===== src/rtl/led_scan_ctrl.sv =====
// -----------------------------------------------------------------------------
// led_scan_ctrl
//
// Purpose:
//   Row-scanning controller for an 8x8 multiplexed LED matrix. Two 8x8-bit
//   frame buffers are held on chip. The front buffer is displayed one row at
//   a time while the host writes the back buffer. A swap request is held
//   pending and applied only at the end of a frame, so a half-updated image
//   is never shown. Before each row is driven there is a dead-time gap
//   during which the decoder is disabled and the columns are off. This
//   avoids ghosting while the row lines settle.
//
// Parameters:
//   DWELL_CYCLES : clocks each row is driven (1..65535)
//   BLANK_CYCLES : clocks of dead time before each row (1..255)
//
// Ports:
//   clk_i          in   1  clock, rising edge
//   rst_i          in   1  synchronous active-high reset
//   scan_en_i      in   1  level enable for scanning
//   wr_en_i        in   1  back-buffer row write strobe
//   wr_row_i       in   3  back-buffer row to write
//   wr_data_i      in   8  column pattern for the written row
//   swap_req_i     in   1  single-cycle front/back exchange request
//   row_sel_o      out  3  row index to the 3-to-8 decoder
//   decoder_en_o   out  1  decoder enable, high only while a row is driven
//   col_data_o     out  8  column drive data, active-high
//   frame_done_o   out  1  one-cycle pulse after row 7 completes
//   swap_ack_o     out  1  one-cycle pulse when a pending swap is applied
//
// All outputs come straight from registers.
// -----------------------------------------------------------------------------
module led_scan_ctrl #(
    parameter int unsigned DWELL_CYCLES = 1000,
    parameter int unsigned BLANK_CYCLES = 4
) (
    input  logic       clk_i,
    input  logic       rst_i,
    input  logic       scan_en_i,
    input  logic       wr_en_i,
    input  logic [2:0] wr_row_i,
    input  logic [7:0] wr_data_i,
    input  logic       swap_req_i,
    output logic [2:0] row_sel_o,
    output logic       decoder_en_o,
    output logic [7:0] col_data_o,
    output logic       frame_done_o,
    output logic       swap_ack_o
);

    localparam logic [15:0] DWELL_LAST = 16'(DWELL_CYCLES - 1);
    localparam logic [7:0]  BLANK_LAST = 8'(BLANK_CYCLES - 1);

    typedef enum logic [1:0] {
        S_IDLE  = 2'd0,
        S_BLANK = 2'd1,
        S_DRIVE = 2'd2
    } state_t;

    // ---------------------------------------------------------------------
    // State and datapath registers
    // ---------------------------------------------------------------------
    state_t      r_state;
    state_t      w_state_next;
    logic [2:0]  r_row;
    logic [2:0]  w_row_next;
    logic [15:0] r_dwell_cnt;
    logic [15:0] w_dwell_next;
    logic [7:0]  r_blank_cnt;
    logic [7:0]  w_blank_next;
    logic        r_front_sel;
    logic        w_front_sel_next;
    logic        r_pending;
    logic        w_pending_next;

    // Registered outputs
    logic        r_decoder_en;
    logic [7:0]  r_col_data;
    logic        r_frame_done;
    logic        r_swap_ack;

    // Control strobes for this edge
    logic        w_frame_wrap;   // leaving the last DRIVE cycle of row 7
    logic        w_swap_now;     // front-select flips on this edge

    // Both buffers share one 16-entry array. The MSB of the index selects
    // the buffer and the low three bits select the row. Entry
    // {r_front_sel, row} is the front copy, and {~r_front_sel, row} is the
    // back copy.
    logic [7:0]  r_buf [0:15];
    logic [3:0]  w_wr_addr;
    logic [3:0]  w_rd_addr;
    logic [7:0]  w_rd_data;

    // ---------------------------------------------------------------------
    // Next-state logic
    // ---------------------------------------------------------------------
    always_comb begin
        w_state_next = r_state;
        w_row_next   = r_row;
        w_dwell_next = r_dwell_cnt;
        w_blank_next = r_blank_cnt;
        w_frame_wrap = 1'b0;

        case (r_state)
            S_IDLE: begin
                w_row_next   = 3'd0;
                w_dwell_next = 16'd0;
                w_blank_next = 8'd0;
                if (scan_en_i) begin
                    w_state_next = S_BLANK;
                end
            end

            S_BLANK: begin
                if (!scan_en_i) begin
                    w_state_next = S_IDLE;
                    w_row_next   = 3'd0;
                    w_dwell_next = 16'd0;
                    w_blank_next = 8'd0;
                end else if (r_blank_cnt == BLANK_LAST) begin
                    w_state_next = S_DRIVE;
                    w_dwell_next = 16'd0;
                    w_blank_next = 8'd0;
                end else begin
                    w_blank_next = r_blank_cnt + 8'd1;
                end
            end

            S_DRIVE: begin
                if (!scan_en_i) begin
                    // An aborted frame yields no frame_done.
                    // The next enable restarts the scan from row 0.
                    w_state_next = S_IDLE;
                    w_row_next   = 3'd0;
                    w_dwell_next = 16'd0;
                    w_blank_next = 8'd0;
                end else if (r_dwell_cnt == DWELL_LAST) begin
                    w_state_next = S_BLANK;
                    // The 3-bit increment wraps from row 7 back to row 0.
                    w_row_next   = r_row + 3'd1;
                    w_dwell_next = 16'd0;
                    w_blank_next = 8'd0;
                    w_frame_wrap = (r_row == 3'd7);
                end else begin
                    w_dwell_next = r_dwell_cnt + 16'd1;
                end
            end

            default: begin
                w_state_next = S_IDLE;
                w_row_next   = 3'd0;
                w_dwell_next = 16'd0;
                w_blank_next = 8'd0;
            end
        endcase
    end

    // ---------------------------------------------------------------------
    // Swap handling
    // ---------------------------------------------------------------------
    // At a frame wrap, a request arriving on that same cycle counts as
    // already pending. While idle, nothing is on the display, so a pending
    // swap is applied at once.
    always_comb begin
        w_swap_now = 1'b0;
        if (r_state == S_IDLE) begin
            w_swap_now = r_pending;
        end else if (w_frame_wrap) begin
            w_swap_now = r_pending | swap_req_i;
        end

        w_front_sel_next = r_front_sel ^ w_swap_now;

        if (w_swap_now) begin
            w_pending_next = 1'b0;
        end else if (swap_req_i) begin
            w_pending_next = 1'b1;
        end else begin
            w_pending_next = r_pending;
        end
    end

    // Writes target the back buffer as it stands before this edge.
    // Reads use the front select and row that take effect after this edge,
    // so col_data_o always matches row_sel_o.
    assign w_wr_addr = {~r_front_sel, wr_row_i};
    assign w_rd_addr = {w_front_sel_next, w_row_next};
    assign w_rd_data = r_buf[w_rd_addr];

    // ---------------------------------------------------------------------
    // Sequential logic
    // ---------------------------------------------------------------------
    always_ff @(posedge clk_i) begin
        if (rst_i) begin
            r_state     <= S_IDLE;
            r_row       <= 3'd0;
            r_dwell_cnt <= 16'd0;
            r_blank_cnt <= 8'd0;
            r_front_sel <= 1'b0;
            r_pending   <= 1'b0;
        end else begin
            r_state     <= w_state_next;
            r_row       <= w_row_next;
            r_dwell_cnt <= w_dwell_next;
            r_blank_cnt <= w_blank_next;
            r_front_sel <= w_front_sel_next;
            r_pending   <= w_pending_next;
        end
    end

    // Buffer storage. The buffers need a full clear on reset,
    // so this array is built from flops rather than block RAM.
    always_ff @(posedge clk_i) begin
        if (rst_i) begin
            for (int i = 0; i < 16; i++) begin
                r_buf[i] <= 8'd0;
            end
        end else if (wr_en_i) begin
            r_buf[w_wr_addr] <= wr_data_i;
        end
    end

    // Output registers. They are loaded from the next-state values, so
    // each output changes on the same edge as the state it describes.
    always_ff @(posedge clk_i) begin
        if (rst_i) begin
            r_decoder_en <= 1'b0;
            r_col_data   <= 8'd0;
            r_frame_done <= 1'b0;
            r_swap_ack   <= 1'b0;
        end else begin
            r_decoder_en <= (w_state_next == S_DRIVE);
            r_col_data   <= (w_state_next == S_DRIVE) ? w_rd_data : 8'd0;
            r_frame_done <= w_frame_wrap;
            r_swap_ack   <= w_swap_now;
        end
    end

    // r_row is already 0 whenever the FSM is idle.
    assign row_sel_o    = r_row;
    assign decoder_en_o = r_decoder_en;
    assign col_data_o   = r_col_data;
    assign frame_done_o = r_frame_done;
    assign swap_ack_o   = r_swap_ack;

endmodule

===== config.mk =====
export PLATFORM = ihp-sg13g2
export DESIGN_NAME = led_scan_ctrl
export DESIGN_NICKNAME = d
export VERILOG_FILES = /design/src/rtl/led_scan_ctrl.sv
export SDC_FILE = /design/constraint.sdc
export NUM_CORES = 1
export LEC_CHECK = 0
export ABC_AREA = 1
export BUFFER_PORTS_ARGS = -buffer_cell sg13g2_buf_2
export CAP_MARGIN = 20
export CORE_ASPECT_RATIO = 1.5
export CORE_MARGIN = 35
export CORE_UTILIZATION = 53
export DETAILED_ROUTE_END_ITERATION = 6
export GPL_ROUTABILITY_DRIVEN = 0
export PLACE_DENSITY = 0.76
export REMOVE_ABC_BUFFERS = 1
export SLEW_MARGIN = 20
export SYNTH_ARGS = -nofsm -noshare
export SYNTH_HDL_FRONTEND = slang
export SYNTH_SLANG_ARGS = --single-unit

===== constraint.sdc =====
create_clock -name clk_i -period 1.4 [get_ports clk_i]
set_input_delay 0.14 -clock clk_i [delete_from_list [all_inputs] [get_ports clk_i]]
set_output_delay 0.14 -clock clk_i [all_outputs]
set_load 0.02 [all_outputs]

===== ihp-sg13g2_excerpts/config.mk =====
# Some lines of ihp-sg13g2/config.mk
# A value set with ?= is a default, which the design's own settings replace.
export DONT_USE_CELLS += \
sg13g2_lgcp_1 \
sg13g2_sighold \
sg13g2_slgcp_1 \
sg13g2_dfrbp_2
export CORE_MARGIN ?= 17.5
export PLACE_DENSITY ?= 0.65
export MIN_ROUTING_LAYER    ?= Metal2
export MAX_ROUTING_LAYER    ?= Metal5

===== ihp-sg13g2_excerpts/tech.lef =====
# Some lines of ihp-sg13g2/lef/sg13g2_tech.lef
LAYER Metal1
  TYPE ROUTING ;
  DIRECTION HORIZONTAL ;
  PITCH 0.42 ;
  WIDTH 0.16 ;
END Metal1
LAYER Metal2
  TYPE ROUTING ;
  DIRECTION VERTICAL ;
  PITCH 0.48 ;
  WIDTH 0.20 ;
END Metal2
LAYER Metal3
  TYPE ROUTING ;
  DIRECTION HORIZONTAL ;
  PITCH 0.42 ;
  WIDTH 0.20 ;
END Metal3
LAYER Metal4
  TYPE ROUTING ;
  DIRECTION VERTICAL ;
  PITCH 0.48 ;
  WIDTH 0.20 ;
END Metal4
LAYER Metal5
  TYPE ROUTING ;
  DIRECTION HORIZONTAL ;
  PITCH 0.42 ;
  WIDTH 0.20 ;
END Metal5
# Some lines of ihp-sg13g2/lef/sg13g2_stdcell.lef
SITE CoreSite
  CLASS CORE ;
  SIZE 0.48 BY 3.78 ;
END CoreSite

===== ihp-sg13g2_excerpts/setRC.tcl =====
# Some lines of ihp-sg13g2/setRC.tcl
# kohm/um and pF/um, for estimates until the routed wires are extracted.
set_layer_rc -layer Metal2 -resistance 2.53519E-03 -capacitance 1.69121E-04
set_layer_rc -layer Metal3 -resistance 1.54329E-03 -capacitance 1.82832E-04
set_layer_rc -layer Metal4 -resistance 6.31424E-04 -capacitance 1.66454E-04
set_layer_rc -layer Metal5 -resistance 6.84051E-04 -capacitance 8.57431E-05
set_wire_rc -signal -resistance 2.07259E-03 -capacitance 1.73072E-04
set_wire_rc -clock -resistance 2.48603E-03 -capacitance 1.44812E-04

===== ihp-sg13g2_excerpts/cells.lib =====
/* Parts of the Liberty data used for synthesis and timing (excerpt, values as in the source).
   Cells: for some kinds of gate, the type with the most instances after synthesis (run 1). Some
   cells of the worst setup path after layout (run 1) are included. Delay tables are given for some
   arcs of that path, cut to the rows and columns near its slews and loads. The other tables are
   samples, cut to their first index points. Everything else is left out. */
/* ihp-sg13g2/lib/sg13g2_stdcell_typ_1p20V_25C.lib */
library (sg13g2_stdcell_typ_1p20V_25C) {
  delay_model : table_lookup;
  capacitive_load_unit (1,pf);
  leakage_power_unit : "1pW";
  time_unit : "1ns";
  voltage_unit : "1V";
  nom_temperature : 25;
  nom_voltage : 1.2;
  operating_conditions (sg13g2_stdcell_typ_1p20V_25C) {
    process : 1;
    temperature : 25;
    voltage : 1.2;
  }
  lu_table_template (TIMING_DELAY_7x7ds1) {
    variable_1 : input_net_transition;
    variable_2 : total_output_net_capacitance;
  }
  power_lut_template (passive_POWER_7x1ds1) {
    variable_1 : input_transition_time;
  }
  cell (sg13g2_a21oi_1) {
    area : 9.072;
    pin (Y) {
      direction : "output";
      function : "!((A1*A2)+B1)";
      timing () {
        related_pin : "A1";
        timing_sense : negative_unate;
        timing_type : combinational;
        cell_rise (TIMING_DELAY_7x7ds1) {
          index_1 ("0.0966, 0.174, 0.3294");
          index_2 ("0.001, 0.0234, 0.039");
          values ( \
            "0.0726478, 0.211162, 0.301619", \
            "0.0867366, 0.238452, 0.33006", \
            "0.104241, 0.286579, 0.384197" \
          );
        }
      }
    }
    pin (A1) {
      direction : "input";
      capacitance : 0.00301392;
    }
    pin (A2) {
      direction : "input";
      capacitance : 0.00304949;
    }
    pin (B1) {
      direction : "input";
      capacitance : 0.00287829;
    }
  }
  cell (sg13g2_buf_8) {
    area : 23.5872;
    pin (X) {
      direction : "output";
      function : "A";
      timing () {
        related_pin : "A";
        timing_sense : positive_unate;
        timing_type : combinational;
        cell_rise (TIMING_DELAY_7x7ds1) {
          index_1 ("0.0186, 0.0966, 0.174");
          index_2 ("0.001, 0.1872");
          values ( \
            "0.0558704, 0.128711", \
            "0.0936785, 0.167695", \
            "0.118276, 0.194256" \
          );
        }
      }
    }
    pin (A) {
      direction : "input";
      capacitance : 0.00856578;
    }
  }
  cell (sg13g2_dfrbpq_1) {
    area : 48.9888;
    cell_leakage_power : 510.516;
    pin (Q) {
      direction : "output";
      function : "IQ";
    }
    pin (CLK) {
      direction : "input";
      capacitance : 0.00276968;
      internal_power () {
        rise_power (passive_POWER_7x1ds1) {
          index_1 ("0.0186, 0.0966, 0.174");
          values ( \
            "0.0110468, 0.0106605, 0.0106869" \
          );
        }
      }
    }
    pin (D) {
      direction : "input";
      capacitance : 0.00141962;
    }
    pin (RESET_B) {
      direction : "input";
      capacitance : 0.00508666;
    }
    ff (IQ,IQN) {
      clear : "RESET_B'";
      clocked_on : "CLK";
      next_state : "D";
    }
  }
  cell (sg13g2_dfrbpq_2) {
    area : 50.8032;
    pin (Q) {
      direction : "output";
      function : "IQ";
      timing () {
        related_pin : "CLK";
        timing_sense : non_unate;
        timing_type : rising_edge;
        cell_rise (TIMING_DELAY_7x7ds1) {
          index_1 ("0.0186, 0.0966, 0.174");
          index_2 ("0.001, 0.0468");
          values ( \
            "0.167479, 0.239245", \
            "0.205028, 0.276785", \
            "0.230715, 0.302456" \
          );
        }
      }
    }
    pin (CLK) {
      direction : "input";
      capacitance : 0.00277906;
    }
    pin (D) {
      direction : "input";
      capacitance : 0.00142328;
    }
    pin (RESET_B) {
      direction : "input";
      capacitance : 0.00513072;
    }
    ff (IQ,IQN) {
      clear : "RESET_B'";
      clocked_on : "CLK";
      next_state : "D";
    }
  }
  cell (sg13g2_inv_1) {
    area : 5.4432;
    cell_leakage_power : 63.0032;
    pin (Y) {
      direction : "output";
      function : "!(A)";
    }
    pin (A) {
      direction : "input";
      capacitance : 0.00286745;
    }
  }
  cell (sg13g2_inv_2) {
    area : 7.2576;
    pin (Y) {
      direction : "output";
      function : "!(A)";
      timing () {
        related_pin : "A";
        timing_sense : negative_unate;
        timing_type : combinational;
        cell_rise (TIMING_DELAY_7x7ds1) {
          index_1 ("0.0186, 0.0966, 0.174");
          index_2 ("0.001, 0.0468");
          values ( \
            "0.0178818, 0.0843021", \
            "0.0336635, 0.126716", \
            "0.0413265, 0.160105" \
          );
        }
      }
    }
    pin (A) {
      direction : "input";
      capacitance : 0.00567488;
    }
  }
  cell (sg13g2_nand2_1) {
    area : 7.2576;
    cell_leakage_power : 81.2456;
    pin (Y) {
      direction : "output";
      function : "!(A*B)";
    }
    pin (A) {
      direction : "input";
      capacitance : 0.00288593;
    }
    pin (B) {
      direction : "input";
      capacitance : 0.00297812;
    }
  }
  cell (sg13g2_nand3_1) {
    area : 9.072;
    pin (Y) {
      direction : "output";
      function : "!(A*B*C)";
      timing () {
        related_pin : "B";
        timing_sense : negative_unate;
        timing_type : combinational;
        cell_fall (TIMING_DELAY_7x7ds1) {
          index_1 ("0.0186, 0.0966");
          index_2 ("0.001, 0.0234");
          values ( \
            "0.0533148, 0.188643", \
            "0.0793009, 0.223065" \
          );
        }
      }
    }
    pin (A) {
      direction : "input";
      capacitance : 0.00287977;
    }
    pin (B) {
      direction : "input";
      capacitance : 0.00300949;
    }
    pin (C) {
      direction : "input";
      capacitance : 0.00297917;
    }
  }
  cell (sg13g2_nor2_2) {
    area : 10.8864;
    pin (Y) {
      direction : "output";
      function : "!(A+B)";
      timing () {
        related_pin : "A";
        timing_sense : negative_unate;
        timing_type : combinational;
        cell_rise (TIMING_DELAY_7x7ds1) {
          index_1 ("0.0186, 0.0966, 0.174");
          index_2 ("0.001, 0.0234");
          values ( \
            "0.0393946, 0.106203", \
            "0.0627281, 0.136898", \
            "0.0745904, 0.16073" \
          );
        }
      }
    }
    pin (A) {
      direction : "input";
      capacitance : 0.00580332;
    }
    pin (B) {
      direction : "input";
      capacitance : 0.00560432;
    }
  }
  cell (sg13g2_o21ai_1) {
    area : 9.072;
    cell_leakage_power : 126.64;
    pin (Y) {
      direction : "output";
      function : "!((A1+A2)*B1)";
    }
    pin (A1) {
      direction : "input";
      capacitance : 0.00337155;
    }
    pin (A2) {
      direction : "input";
      capacitance : 0.0033406;
    }
    pin (B1) {
      direction : "input";
      capacitance : 0.00320963;
    }
  }
}

# Cells and area after synthesis (run 1), for the excerpt's cell types
synth_cells_by_type:
  columns: ["lib_cell", "count", "area_um2"]
  rows:
  - ["nand2_1", 181, 1313.6]
  - ["dfrbpq_1", 169, 8279.1]
  - ["nand3_1", 149, 1351.7]
  - ["o21ai_1", 138, 1251.9]
  - ["inv_1", 76, 413.7]
  - ["a21oi_1", 35, 317.5]
  - ["nor2_2", 2, 21.8]
  - ["types not in the excerpt (19)", 230, 2159.1]
  - ["all cells", 980, 15108.4]

# Slew, load and delay along the final worst setup path (run 1)
# Loads are pin plus wire capacitance. Wire resistance can move a delay away from a plain table lookup.
layout_launch:
  path_kind: "register to register"
  launch_clk_at_ns: 0.3646
layout_path_arcs:
  columns: ["lib_cell", "arc", "edge_in_out", "input_wire_delay_ns", "in_slew_ns", "output_load_pF", "cell_delay_ns"]
  rows:
  - ["dfrbpq_2", "CLK to Q", "rise to rise", 0.0000, 0.0270, 0.0095, 0.1848]
  - ["nand2_2", "B to Y", "rise to fall", 0.0001, 0.0338, 0.0175, 0.0750]
  - ["nor2_2", "A to Y", "fall to rise", 0.0002, 0.0639, 0.0076, 0.0739]
  - ["nand3_1", "C to Y", "rise to fall", 0.0000, 0.0534, 0.0064, 0.1019]
  - ["nor2b_2", "A to Y", "fall to rise", 0.0000, 0.0816, 0.0168, 0.0982]
  - ["buf_1", "A to X", "rise to rise", 0.0003, 0.0920, 0.0036, 0.0888]
  - ["nand2_1", "A to Y", "rise to fall", 0.0000, 0.0274, 0.0116, 0.0782]
  - ["nand2_1", "A to Y", "fall to rise", 0.0001, 0.0802, 0.0088, 0.0675]
  - ["nand2_2", "A to Y", "rise to fall", 0.0001, 0.0548, 0.0141, 0.0688]
  - ["inv_2", "A to Y", "fall to rise", 0.0003, 0.0573, 0.0153, 0.0504]
  - ["buf_8", "A to X", "rise to rise", 0.0002, 0.0435, 0.0499, 0.0864]
  - ["buf_4", "A to X", "rise to rise", 0.0018, 0.0378, 0.0417, 0.1140]
  - ["buf_1", "A to X", "rise to rise", 0.0008, 0.0566, 0.0075, 0.0851]
  - ["nand3_1", "C to Y", "rise to fall", 0.0001, 0.0404, 0.0061, 0.0954]
  - ["nand3_1", "B to Y", "fall to rise", 0.0001, 0.0761, 0.0055, 0.0650]
  - ["nand3_1", "B to Y", "rise to fall", 0.0001, 0.0489, 0.0106, 0.1226]
  - ["a21oi_1", "A1 to Y", "fall to rise", 0.0002, 0.1122, 0.0033, 0.0898]
layout_capture:
  arrival_ns: 1.9148
  required_ns: 1.6246
  setup_slack_ns: -0.2902

==> results of run 1 <==
==> Yosys cell counts <==
cell / number / area [um2]
sg13g2_a22oi_1: 2 / 21.7
sg13g2_o21ai_1: 138 / 1250
sg13g2_nor4_1: 2 / 21.8
sg13g2_buf_4: 7 / 102
sg13g2_nor2_1: 40 / 290
sg13g2_nand2_1: 181 / 1310
sg13g2_xnor2_1: 3 / 43.5
sg13g2_nand2b_1: 50 / 454
sg13g2_nor3_1: 26 / 236
sg13g2_and2_1: 2 / 18.1
sg13g2_buf_2: 8 / 72.6
sg13g2_nor3_2: 2 / 32.7
sg13g2_a21oi_1: 35 / 318
sg13g2_inv_1: 76 / 414
sg13g2_nand4_1: 5 / 54.4
sg13g2_buf_1: 38 / 276
sg13g2_a221oi_1: 1 / 14.5
sg13g2_and3_1: 1 / 12.7
sg13g2_nor2b_1: 6 / 54.4
sg13g2_nand2_2: 5 / 54.4
sg13g2_nor2_2: 2 / 21.8
sg13g2_tiehi: 1 / 7.26
sg13g2_nor2b_2: 2 / 25.4
sg13g2_dfrbpq_1: 169 / 8280
sg13g2_nand3b_1: 29 / 368
sg13g2_nand3_1: 149 / 1350
==> how the worst max path moves through the flow <==
stage / startpoint / to / slack [ns] / depth (start not counted)
after global placement: r_dwell_cnt[12] / col_data_o[1] / -0.29 / 15
after detailed placement: r_state[1] / col_data_o[4] / -0.39 / 13
after CTS: r_dwell_cnt[9] / col_data_o[4] / -0.27 / 12
final: r_dwell_cnt[0] / col_data_o[4] / -0.29 / 16
after global routing: r_dwell_cnt[0] / col_data_o[5] / -0.45 / 12
after floorplan: r_dwell_cnt[5] / col_data_o[6] / -1.31 / 13
==> power breakdown <==
| part | switching, mW | total [mW] | internal (mW) |
|---|---|---|---|
| registers | 0.0218 | 6.64 | 6.62 |
| clock network | 1.61 | 5.02 | 3.41 |
| logic | 0.280 | 0.391 | 0.110 |
| total | 1.91 | 12.0 | 10.1 |
==> layer usage <==
layer	global-route usage, %	routed length [um]	part of all wire, %	vias to the layer above
Metal4	0.557	2520	7.4	9
Metal3	11.0	13000	38	338
Metal5	0	87	0.26	-
Metal2	20.8	18500	54	3700
Metal1	-	-	-	4074
==> cells by family (layout without fill, tap and decap cells) <==
logic type	after synthesis	in the layout
buf+inv	129	374
compound gates	176	176
flops	169	169
other cells	1	169
xor+xnor	3	3
simple gates	502	502
==> state kept, by name, indices dropped and copies added, names as in the netlist <==
register and count:
r_buf 128, r_dwell_cnt 16, col_data_o 8, r_blank_cnt 8, row_sel_o 3, r_state 2, frame_done_o 1, r_front_sel 1
r_pending 1, swap_ack_o 1
==> cell type report <==
cell class | count | area (um2) | area share, %
Sequential cell | 169 | 8290 | 41.6
Inverter | 76 | 423 | 2.12
Clock inverter | 9 | 49.0 | 0.246
Timing Repair Buffer | 240 | 2340 | 11.7
Clock buffer | 49 | 1500 | 7.54
Tie cell | 169 | 1230 | 6.15
Multi-Input combinational cell | 681 | 6110 | 30.6
==> critical path: stages, from the launching register on <==
cell and delay [ns]:
sg13g2_dfrbpq_2 0.18, sg13g2_nand2_2 0.07, sg13g2_nor2_2 0.07, sg13g2_nand3_1 0.10, sg13g2_nor2b_2 0.10, sg13g2_buf_1 0.09
sg13g2_nand2_1 0.08, sg13g2_nand2_1 0.07, sg13g2_nand2_2 0.07, sg13g2_inv_2 0.05, sg13g2_buf_8 0.09, sg13g2_buf_4 0.11
sg13g2_buf_1 0.09, sg13g2_nand3_1 0.10, sg13g2_nand3_1 0.07, sg13g2_nand3_1 0.12, sg13g2_a21oi_1 0.09
==> what timing repair did <==
action	CTS	global route
gates resized for setup	42	22
hold buffers	4	1
endpoints found under the setup margin	17	27
setup buffers	17	9
pin swaps	29	21
hold endpoints to repair	7	2
==> impl_results.rst, run 1 <==
.. list-table::
   :header-rows: 1

   * - Metric
     - Value
   * - Data required, critical path
     - approximately 1.6 ns
   * - I/O pin cnt
     - 30
   * - FF-to-FF Start
     - r_dwell_cnt[0]
   * - Standard-cell row count
     - 53
   * - Die Span X
     - between 200 and 250 um
   * - Count of port buffers added during placement
     - 29
   * - Total CTS buffers
     - 49
   * - Total count of max-transition violations in the final report
     - 0
   * - WL per Instance
     - 24.5 um
   * - Max-fanout violation count
     - 1
   * - Post-Syn Instances
     - between 900 and 1000
   * - Total vias in the final route
     - between 8000 and 9000
   * - Core occupancy in the finished layout
     - just over 70%
   * - Number of maximum-capacitance constraint violations
     - 0
   * - Final critical-path setup slack
     - -0.290 ns
   * - Hold Crit Endpoint
     - r_state[0]
   * - Share of the clock period used by the worst path after layout
     - 121%
   * - Post-placement setup slack
     - -0.393 ns
   * - Routed wire length
     - around 34 mm
   * - Share of cells above drive strength 1
     - between 10% and 20%
   * - Global route overflow
     - 0
   * - Share of the synthesized area in compound gates (AO/OA/AOI/OAI)
     - approximately a tenth
   * - DRC viols
     - 0
   * - Worst-skew pair later-pin latency
     - between 0.3 and 0.4 ns
   * - Synthesized-area fraction occupied by xor and xnor cells
     - less than 1%
   * - Final antenna diode count
     - 0
   * - Average footprint of a synthesized cell
     - 15.4 um2
   * - Unrepaired setup endpoints after global routing
     - true
   * - Worst Hold Margin
     - just over 0.07 ns
   * - Maximum operating frequency
     - about 600 MHz
   * - Multiplexer share of the synthesized area
     - 0%
   * - Height of the die
     - between 200 and 300 um
   * - Number of vias per cell after detailed routing
     - 5.83
   * - Main combinational cell family by area after synthesis
     - simple AND/OR/NAND/NOR gates
   * - Critical path capture point type
     - flop
   * - WHS Path Cells
     - 4
   * - Vias in the first global route
     - between 7000 and 8000
   * - Failing checks
     - max-fanout violations, negative setup slack
   * - Critical hold path startpoint
     - scan_en_i
   * - Share of the yosys chip area belonging to registers
     - 54.8%
   * - Residual antenna-violating net count after detailed routing
     - 0
   * - Maximum number of pins on one net before global-route repair
     - 17
   * - Sink Count
     - ~170
   * - CP arrival
     - approximately 1.9 ns
   * - TAP cells
     - 0
   * - Setup_tns
     - -2.44 ns
   * - Placeable core region
     - 0.0276 mm2
   * - Worst Setup Path Type
     - flop to flop
   * - Final Cell Area
     - roughly 0.02 mm2
   * - Synth warn
     - 1
   * - Max rail drop VDD
     - ~18 mV
   * - Summed instance area of the synthesized netlist
     - about 0.015 mm2
   * - Count of cell types in the netlist
     - 26
   * - Synthesis-to-layout area growth
     - 32.0%
   * - Leading cell type in the layout, fill and taps excluded
     - sg13g2_nand2_1
   * - Most used cells in the layout excluding fill and tap cells
     - sg13g2_nand2_1, sg13g2_tiehi, sg13g2_dfrbpq_1, sg13g2_nand3_1, sg13g2_buf_1
   * - Hold violation total from the final report
     - 0
   * - Antenna violations before repair
     - 0
   * - Global-route wire length before repair
     - between 50 and 60 mm
   * - Category of the worst setup path launch point
     - flop
   * - Final non-filler cell total
     - 1393
   * - Run status
     - complete, but fails checks
   * - Post-Route Skew
     - about 0.026 ns
   * - Instance area at placement
     - about 0.018 mm2
   * - Register bit count reported by yosys
     - approximately 170
   * - Count of fill cells added during filler insertion
     - about 1300
   * - Max transition margin
     - roughly 86%
   * - NumNets Final
     - approximately 1400
   * - Maximum fanout encountered on the critical timing path
     - 7
   * - Worst Hold Class
     - primary input to flop
   * - H-tree lvl count
     - 5
   * - Clock-pin transition on the worst setup and hold timing paths
     - about 0.03 ns
   * - Total half-perimeter wirelength after legalization and detailed placement
     - ~25 mm
   * - Total chip power
     - between 10 and 15 mW
   * - Starting Density
     - approximately 55%
   * - Simple-Gate Fraction of Synth Area
     - between 20% and 30%
   * - Area enclosed by the die boundary
     - ~0.058 mm2
   * - Time the final worst path needs with I/O delays and setup
     - roughly 1.7 ns
   * - Cells after DPL
     - 1308
   * - Largest buffer count on any clock path
     - 3
   * - First drt pass iteration count
     - 5
   * - DR iter-0 viols
     - a little over 600
   * - TritonCTS clock tree
     - done
   * - Cells on worst reg2reg path
     - 16
   * - Final number of setup-violating endpoints
     - 12
   * - Slew at the pin closest to its max-slew limit
     - between 0.3 and 0.4 ns
   * - Clock root buffer
     - sg13g2_buf_8
   * - Power Density
     - around 600 mW/mm2
   * - Global-route usage over all layers
     - ~8%
   * - Capturing point of the worst reg2reg path
     - col_data_o[4]
   * - Cell leakage power
     - 603 nW
   * - Flop2flop setup slack
     - -0.29 ns
Power figures use the tool's default switching activity.
==> run 2: changes to the inputs <==
Settings changed: ABC_AREA 1 to 0, MAX_ROUTING_LAYER set to Metal4, PLACE_DENSITY 0.76 to 0.75, SLEW_MARGIN 20 to unset.
==> run 2 against run 1 <==
  * The run still ends with max-fanout violations, negative setup slack unresolved
  * First-iteration DRC count fell by 34%
  * Clock skew fell by 0.017 ns
  * Count of clock-buffer cells in the layout did not move
==> impl_results.rst, run 2 <==
.. list-table::
   :header-rows: 1

   * - Metric
     - Value
   * - Run status
     - complete, but fails checks
   * - Failing checks
     - max-fanout violations, negative setup slack
   * - Layer with the highest usage after global routing
     - Metal2
   * - Total vias in the final route
     - ~8000
   * - Post-Syn Instances
     - roughly 1000
   * - Number of vias per cell after detailed routing
     - ~5.7
   * - Total count of max-transition violations in the final report
     - 0
   * - Worst Setup Path Type
     - flop to flop
   * - Slew at the pin closest to its max-slew limit
     - ~0.24 ns
   * - Area enclosed by the die boundary
     - between 0.05 and 0.06 mm2
   * - Global-route wire length before repair
     - 52.0 mm
   * - Count of cell types in the netlist
     - 36
   * - Height of the die
     - 283 um
   * - Final antenna diode count
     - 0
   * - Share of the yosys chip area belonging to registers
     - 51.7%
   * - Time the final worst path needs with I/O delays and setup
     - ~1.6 ns
   * - Synth warn
     - 1
   * - Reg with most FFs
     - r_buf
   * - Worst Hold Class
     - primary input to flop
   * - Routed wire length
     - around 33 mm
   * - Worst Hold Margin
     - roughly 0.12 ns
   * - Synthesis-to-layout area growth
     - 27.4%
   * - First drt pass iteration count
     - 5
   * - Number of flip-flops in the largest register
     - around 130
   * - NumNets Final
     - approximately 1400
   * - Hold violation total from the final report
     - 0
   * - TritonCTS clock tree
     - done
   * - Summed instance area of the synthesized netlist
     - 0.0160 mm2
   * - Max transition margin
     - between 90% and 100%
   * - Largest registers
     - r_buf (128), r_dwell_cnt (16)
   * - I/O pin cnt
     - 30
   * - Category of the worst setup path launch point
     - flop
   * - Detail Route Metal4 WL
     - roughly 1.8 mm
   * - Cell with the most instances after synthesis
     - sg13g2_nand2_1
   * - Fraction of synthesized cell area taken by the top area cell type
     - about half
   * - DRC viols
     - 0
   * - Power Density
     - 588 mW/mm2
   * - Setup_tns
     - -2.13 ns
   * - Data required, critical path
     - between 1.5 and 2 ns
   * - Post-synthesis cell type with the largest combined area
     - sg13g2_dfrbpq_1
   * - Antenna violations before repair
     - 0
   * - GR Util Metal4
     - 0.186%
   * - Total half-perimeter wirelength after legalization and detailed placement
     - roughly 24 mm
   * - Leading cell type in the layout, fill and taps excluded
     - sg13g2_nand2_1
   * - Core occupancy in the finished layout
     - between 60 and 70%
   * - Most used cells in the layout excluding fill and tap cells
     - sg13g2_nand2_1, sg13g2_tiehi, sg13g2_dfrbpq_1, sg13g2_buf_1, sg13g2_o21ai_1
   * - Count of port buffers added during placement
     - 29
   * - Critical hold path startpoint
     - scan_en_i
   * - Maximum number of pins on one net before global-route repair
     - 17
   * - Vias in the first global route
     - ~8000
   * - WHS Path Cells
     - 5
   * - FF-to-FF Start
     - r_dwell_cnt[6]
   * - Metal3 wire length
     - between 10 and 15 mm
   * - Critical path capture point type
     - flop
   * - Number of maximum-capacitance constraint violations
     - 0
   * - TAP cells
     - 0
   * - Post-placement setup slack
     - -0.235 ns
   * - Final number of setup-violating endpoints
     - 14
   * - Post-Route Skew
     - 0.00859 ns
   * - Maximum fanout encountered on the critical timing path
     - 8
   * - Standard-cell row count
     - 55
   * - Global route overflow
     - 0
   * - Average footprint of a synthesized cell
     - 15.5 um2
   * - Share of the clock period used by the worst path after layout
     - 116%
   * - Metal2 Wirelength
     - between 15 and 20 mm
   * - Global-route usage over all layers
     - roughly a tenth
   * - Final critical-path setup slack
     - -0.226 ns
   * - Sink Count
     - 169
   * - DR iter-0 viols
     - 400
   * - Largest buffer count on any clock path
     - 3
   * - Clock root buffer
     - sg13g2_buf_8
   * - WL per Instance
     - ~24 um
   * - Placeable core region
     - just under 0.03 mm2
   * - Hold Crit Endpoint
     - r_state[0]
   * - Starting Density
     - ~54%
   * - Worst-skew pair later-pin latency
     - about 0.37 ns
   * - Residual antenna-violating net count after detailed routing
     - 0
   * - Top FF cell, synth
     - sg13g2_dfrbpq_1
   * - H-tree lvl count
     - 5
   * - CP arrival
     - between 1.5 and 2 ns
   * - Max rail drop VDD
     - 15.3 mV
   * - Cell leakage power
     - slightly below 700 nW
   * - Register bit count reported by yosys
     - around 170
   * - Instance area at placement
     - between 0.015 and 0.02 mm2
   * - Clock-pin transition on the worst setup and hold timing paths
     - about 0.03 ns
   * - Share of cells above drive strength 1
     - around an eighth
   * - Maximum operating frequency
     - 615 MHz
   * - Unrepaired setup endpoints after global routing
     - true
   * - Capturing point of the worst reg2reg path
     - col_data_o[5]
   * - Global-route Metal3 utilization
     - 10.1%
   * - Total CTS buffers
     - 49
   * - Leading post-synthesis cells by instance count
     - sg13g2_nand2_1, sg13g2_dfrbpq_1, sg13g2_o21ai_1
   * - Most area-consuming cells after synthesis
     - sg13g2_dfrbpq_1, sg13g2_nand2_1, sg13g2_o21ai_1
   * - Die Span X
     - 212 um
   * - Final Cell Area
     - between 0.02 and 0.025 mm2
   * - Flop2flop setup slack
     - -0.23 ns
   * - Fraction of Metal2 tracks used by global routing
     - 19.8%
   * - Max-fanout violation count
     - 1
   * - Cells on worst reg2reg path
     - 11
-- run 2: cell count changes in the layout (fill, tap and decap cells not counted), moves of 17 or more --
| cell | previous run | this run |
|---|---|---|
| sg13g2_nor2b_1 | 6 | 28 |
| sg13g2_o21ai_1 | 138 | 121 |
| sg13g2_nand3b_1 | 29 | 4 |
| sg13g2_nand2_1 | 172 | 310 |
| sg13g2_mux2_1 | 0 | 25 |
| sg13g2_nand2b_1 | 50 | 7 |
| sg13g2_inv_1 | 80 | 22 |
| sg13g2_nand3_1 | 149 | 59 |
-- run 2: cells by family (layout without fill, tap and decap cells) --
family                 after synthesis  count (layout)  synth area share, %
XOR/XNOR                            22              22                 2.00
AO/OA/AOI/OAI                      172             172                 10.2
buffers and inverters              111             325                 6.29
multiplexers                        25              25                 2.83
AND/OR/NAND/NOR                    531             531                 26.9
flip-flops                         169             169                 51.7
other                                1             169               0.0454
-- run 2: worst max-delay path by stage --
stage	to	slack, ns	depth (start not counted)	from
floorplan	col_data_o[1]	-0.93	7	r_dwell_cnt[7]
global placement	col_data_o[6]	-0.24	10	r_dwell_cnt[12]
detailed placement	col_data_o[0]	-0.24	10	r_dwell_cnt[9]
CTS	col_data_o[0]	-0.22	12	r_dwell_cnt[6]
global route	col_data_o[6]	-0.36	12	r_dwell_cnt[6]
finish	col_data_o[5]	-0.23	11	r_dwell_cnt[6]
-- run 2: timing repair --
item	CTS	global route
setup buffers	11	15
pin swaps	25	45
cloned	0	0
hold endpoints to repair	21	0
hold buffers	8	0
setup endpoints to repair	25	33
gates resized for setup	10	45
-- run 2: stage by stage --
step	total power, mW	cells
detailed placement	6.96	1324
global route	12.3	1413
CTS	12.0	1401
floorplan	6.81	1103
finish	12.0	1413
global placement	6.95	1324
-- run 2: power by group --
| group | switching, mW | internal [mW] |
|---|---|---|
| logic | 0.206 | 0.0959 |
| clock network | 1.64 | 3.41 |
| registers | 0.0216 | 6.61 |
| total | 1.87 | 10.1 |
-- run 2: cell type report --
class	count	area [um2]
clock buffer	49	1500
clock inverter	9	49.0
fill	1428	9050
inverter	15	85.3
multi-input combinational	750	6810
sequential	169	8280
tie	169	1230
timing repair buffer	252	2430
-- run 2: critical path: stages (launching register included) --
cell	delay, ns
sg13g2_dfrbpq_1	0.18
sg13g2_nand4_1	0.15
sg13g2_buf_2	0.12
sg13g2_nor3_2	0.10
sg13g2_nand3_1	0.14
sg13g2_a221oi_1	0.19
sg13g2_buf_2	0.15
sg13g2_buf_8	0.10
sg13g2_a21oi_2	0.03
sg13g2_o21ai_1	0.07
sg13g2_nand4_1	0.15
sg13g2_o21ai_1	0.10
-- run 2: metal layers --
metal | up-vias | part of all wire, %
Metal1 | 4131 | -
Metal3 | 283 | 38
Metal2 | 3629 | 57
Metal4 | 0 | 5.3
Metal5 | - | 0
==> run 3: changes to the inputs <==
Settings changed: REMOVE_ABC_BUFFERS 1 to unset, SKIP_LAST_GASP set to 1.
==> run 3 against run 2 <==
  * The flow still finishes with violations (max-fanout violations, negative setup slack)
  * Register-to-register slack worse by 0.11 ns
  * Critical path depth up 2
  * Total power down 0.22%
  * Clock power down 0.8%
  * Global-route usage about the same
  * Clock skew down 0.0021 ns
  * Final area up 2.2%
  * Count of clock-buffer cells in the layout unchanged
  * Largest power group unchanged
==> impl_results.rst, run 3 (synthesized netlist as in run 2, its figures left out) <==
.. list-table::
   :header-rows: 1

   * - Metric
     - Value
   * - Flop2flop setup slack
     - -0.33 ns
   * - Hold violation total from the final report
     - 0
   * - Total half-perimeter wirelength after legalization and detailed placement
     - 24.6 mm
   * - Largest registers
     - r_buf (128), r_dwell_cnt (16)
   * - Area enclosed by the die boundary
     - ~0.06 mm2
   * - Antenna violations before repair
     - 0
   * - Ordered cell list for the critical path
     - nand4_1, buf_2, buf_8, nor3_2, nand3b_1, nand3_1, buf_8, buf_16, buf_1, nor2_1, a221oi_1, nand2b_1, o21ai_1
   * - Total CTS buffers
     - 49
   * - I/O pin cnt
     - 30
   * - Detail Route Metal4 WL
     - approximately 2.1 mm
   * - Maximum number of pins on one net before global-route repair
     - 17
   * - Cells after DPL
     - approximately 1300
   * - Maximum fanout encountered on the critical timing path
     - 5
   * - Leading cell type in the layout, fill and taps excluded
     - sg13g2_nand2_1
   * - Max-fanout violation count
     - 1
   * - Post-placement setup slack
     - -0.314 ns
   * - Sink Count
     - 169
   * - Setup_tns
     - -2.75 ns
   * - Most common cell on crit path
     - sg13g2_buf_8
   * - Worst Hold Class
     - primary input to flop
   * - Share of the clock period used by the worst path after layout
     - 124%
   * - NumNets Final
     - around 1400
   * - Height of the die
     - about 280 um
   * - First drt pass iteration count
     - 4
   * - DRC viols
     - 0
   * - Final critical-path setup slack
     - -0.333 ns
   * - Metal3 wire length
     - ~12 mm
   * - Hold Crit Endpoint
     - r_state[1]
   * - Slew at the pin closest to its max-slew limit
     - about 0.32 ns
   * - Failing checks
     - max-fanout violations, negative setup slack
   * - Total chip power
     - about 12 mW
   * - Cells on worst reg2reg path
     - 13
   * - Global-route wire length before repair
     - a little over 50 mm
   * - Clock root buffer
     - sg13g2_buf_8
   * - Starting Density
     - between 50% and 60%
   * - Reg with most FFs
     - r_buf
   * - Metal2 Wirelength
     - between 15 and 20 mm
   * - Post-Route Skew
     - 0.00646 ns
   * - Clock-pin transition on the worst setup and hold timing paths
     - about 0.030 ns
   * - Most used cells in the layout excluding fill and tap cells
     - sg13g2_nand2_1, sg13g2_tiehi, sg13g2_dfrbpq_1, sg13g2_buf_1, sg13g2_o21ai_1
   * - TAP cells
     - 0
   * - Synthesis-to-layout area growth
     - 30.1%
   * - Vias in the first global route
     - a little under 8000
   * - Global-route usage over all layers
     - 10.0%
   * - Largest buffer count on any clock path
     - 3
   * - Maximum operating frequency
     - between 500 and 600 MHz
   * - Sum of buffers and inverters on the critical path
     - 5
   * - Cell with the largest stage delay on the worst path
     - sg13g2_dfrbpq_1
   * - DR iter-0 viols
     - 510
   * - Die Span X
     - approximately 210 um
   * - WL per Instance
     - between 20 and 25 um
   * - Total count of max-transition violations in the final report
     - 0
   * - Count of port buffers added during placement
     - 29
   * - Worst-skew pair later-pin latency
     - around 0.37 ns
   * - Critical path capture point type
     - flop
   * - Final non-filler cell total
     - ~1400
   * - Max rail drop VDD
     - 12.4 mV
   * - Critical hold path startpoint
     - rst_i
   * - Core occupancy in the finished layout
     - 70.7%
   * - Routed wire length
     - around 33 mm
   * - Final number of setup-violating endpoints
     - 15
   * - Power Density
     - 574 mW/mm2
   * - Data required, critical path
     - 1.65 ns
   * - Cell leakage power
     - slightly below 700 nW
   * - Worst Setup Path Type
     - flop to flop
   * - TritonCTS clock tree
     - done
   * - Run status
     - complete, but fails checks
   * - Number of maximum-capacitance constraint violations
     - 0
   * - Highest cell delay on the worst timing path
     - about 0.19 ns
   * - Final antenna diode count
     - 0
   * - Max transition margin
     - between 80% and 90%
   * - CP arrival
     - 1.98 ns
   * - WHS Path Cells
     - 2
   * - Gate family responsible for the most delay along the worst path
     - simple AND/OR/NAND/NOR gates
   * - Capturing point of the worst reg2reg path
     - col_data_o[1]
   * - Instance area at placement
     - ~0.018 mm2
   * - FF-to-FF Start
     - r_dwell_cnt[9]
   * - Total vias in the final route
     - approximately 8000
   * - Placeable core region
     - about 0.029 mm2
   * - Standard-cell row count
     - 55
   * - Share of cells above drive strength 1
     - between 10% and 20%
   * - Number of vias per cell after detailed routing
     - around 5.6
   * - Global route overflow
     - 0
   * - Time the final worst path needs with I/O delays and setup
     - between 1.5 and 2 ns
   * - Unrepaired setup endpoints after global routing
     - true
   * - Final Cell Area
     - 0.0208 mm2
   * - Category of the worst setup path launch point
     - flop
   * - H-tree lvl count
     - 5
   * - Number of flip-flops in the largest register
     - around 130
   * - Residual antenna-violating net count after detailed routing
     - 0
   * - Worst Hold Margin
     - 0.0106 ns
[run 3: power by group]
group	internal [mW]	switching [mW]
combinational	0.105	0.209
sequential	6.61	0.0207
clock	3.41	1.60
total	10.1	1.83
[run 3: repair_timing]
action,4_1_cts,5_1_grt
resized for setup,43,27
hold buffers,8,1
pin swaps,34,33
hold endpoints to repair,20,2
setup buffers,19,14
setup endpoints to repair,28,31
[run 3: worst reg2reg max path: cells and delay by family (launching register included)]
kind / cells / stage delay, ns
compound gates: 2 / 0.19
buf+inv: 5 / 0.52
flops: 1 / 0.19
simple gates: 6 / 0.72
[run 3: worst max-delay path by stage]
stage | start | end | slack, ns | cells past startpoint
final | r_dwell_cnt[9] | col_data_o[1] | -0.33 | 13
after global routing | r_dwell_cnt[9] | col_data_o[5] | -0.49 | 11
after CTS | r_dwell_cnt[6] | col_data_o[5] | -0.27 | 14
after detailed placement | r_dwell_cnt[14] | col_data_o[5] | -0.31 | 11
after global placement | r_dwell_cnt[9] | col_data_o[5] | -0.27 | 12
after floorplan | r_dwell_cnt[6] | col_data_o[7] | -0.12 | 12
[run 3: per-layer routing]
| layer | GRT usage, % | part of all wire, % | up-vias |
|---|---|---|---|
| Metal1 | - | - | 4149 |
| Metal2 | 20.1 | 57 | 3579 |
| Metal3 | 9.76 | 37 | 305 |
| Metal4 | 0.257 | 6.3 | 0 |
| Metal5 | - | 0 | - |
[run 3: layout make-up]
class	instances	area, um2
clock buffers	49	1500
clock inverters	9	49.0
fillers	1357	8610
inverters	15	85.3
multi-input cells	750	6830
flip-flops and latches	169	8280
tie cells	169	1230
repair buffers	261	2850
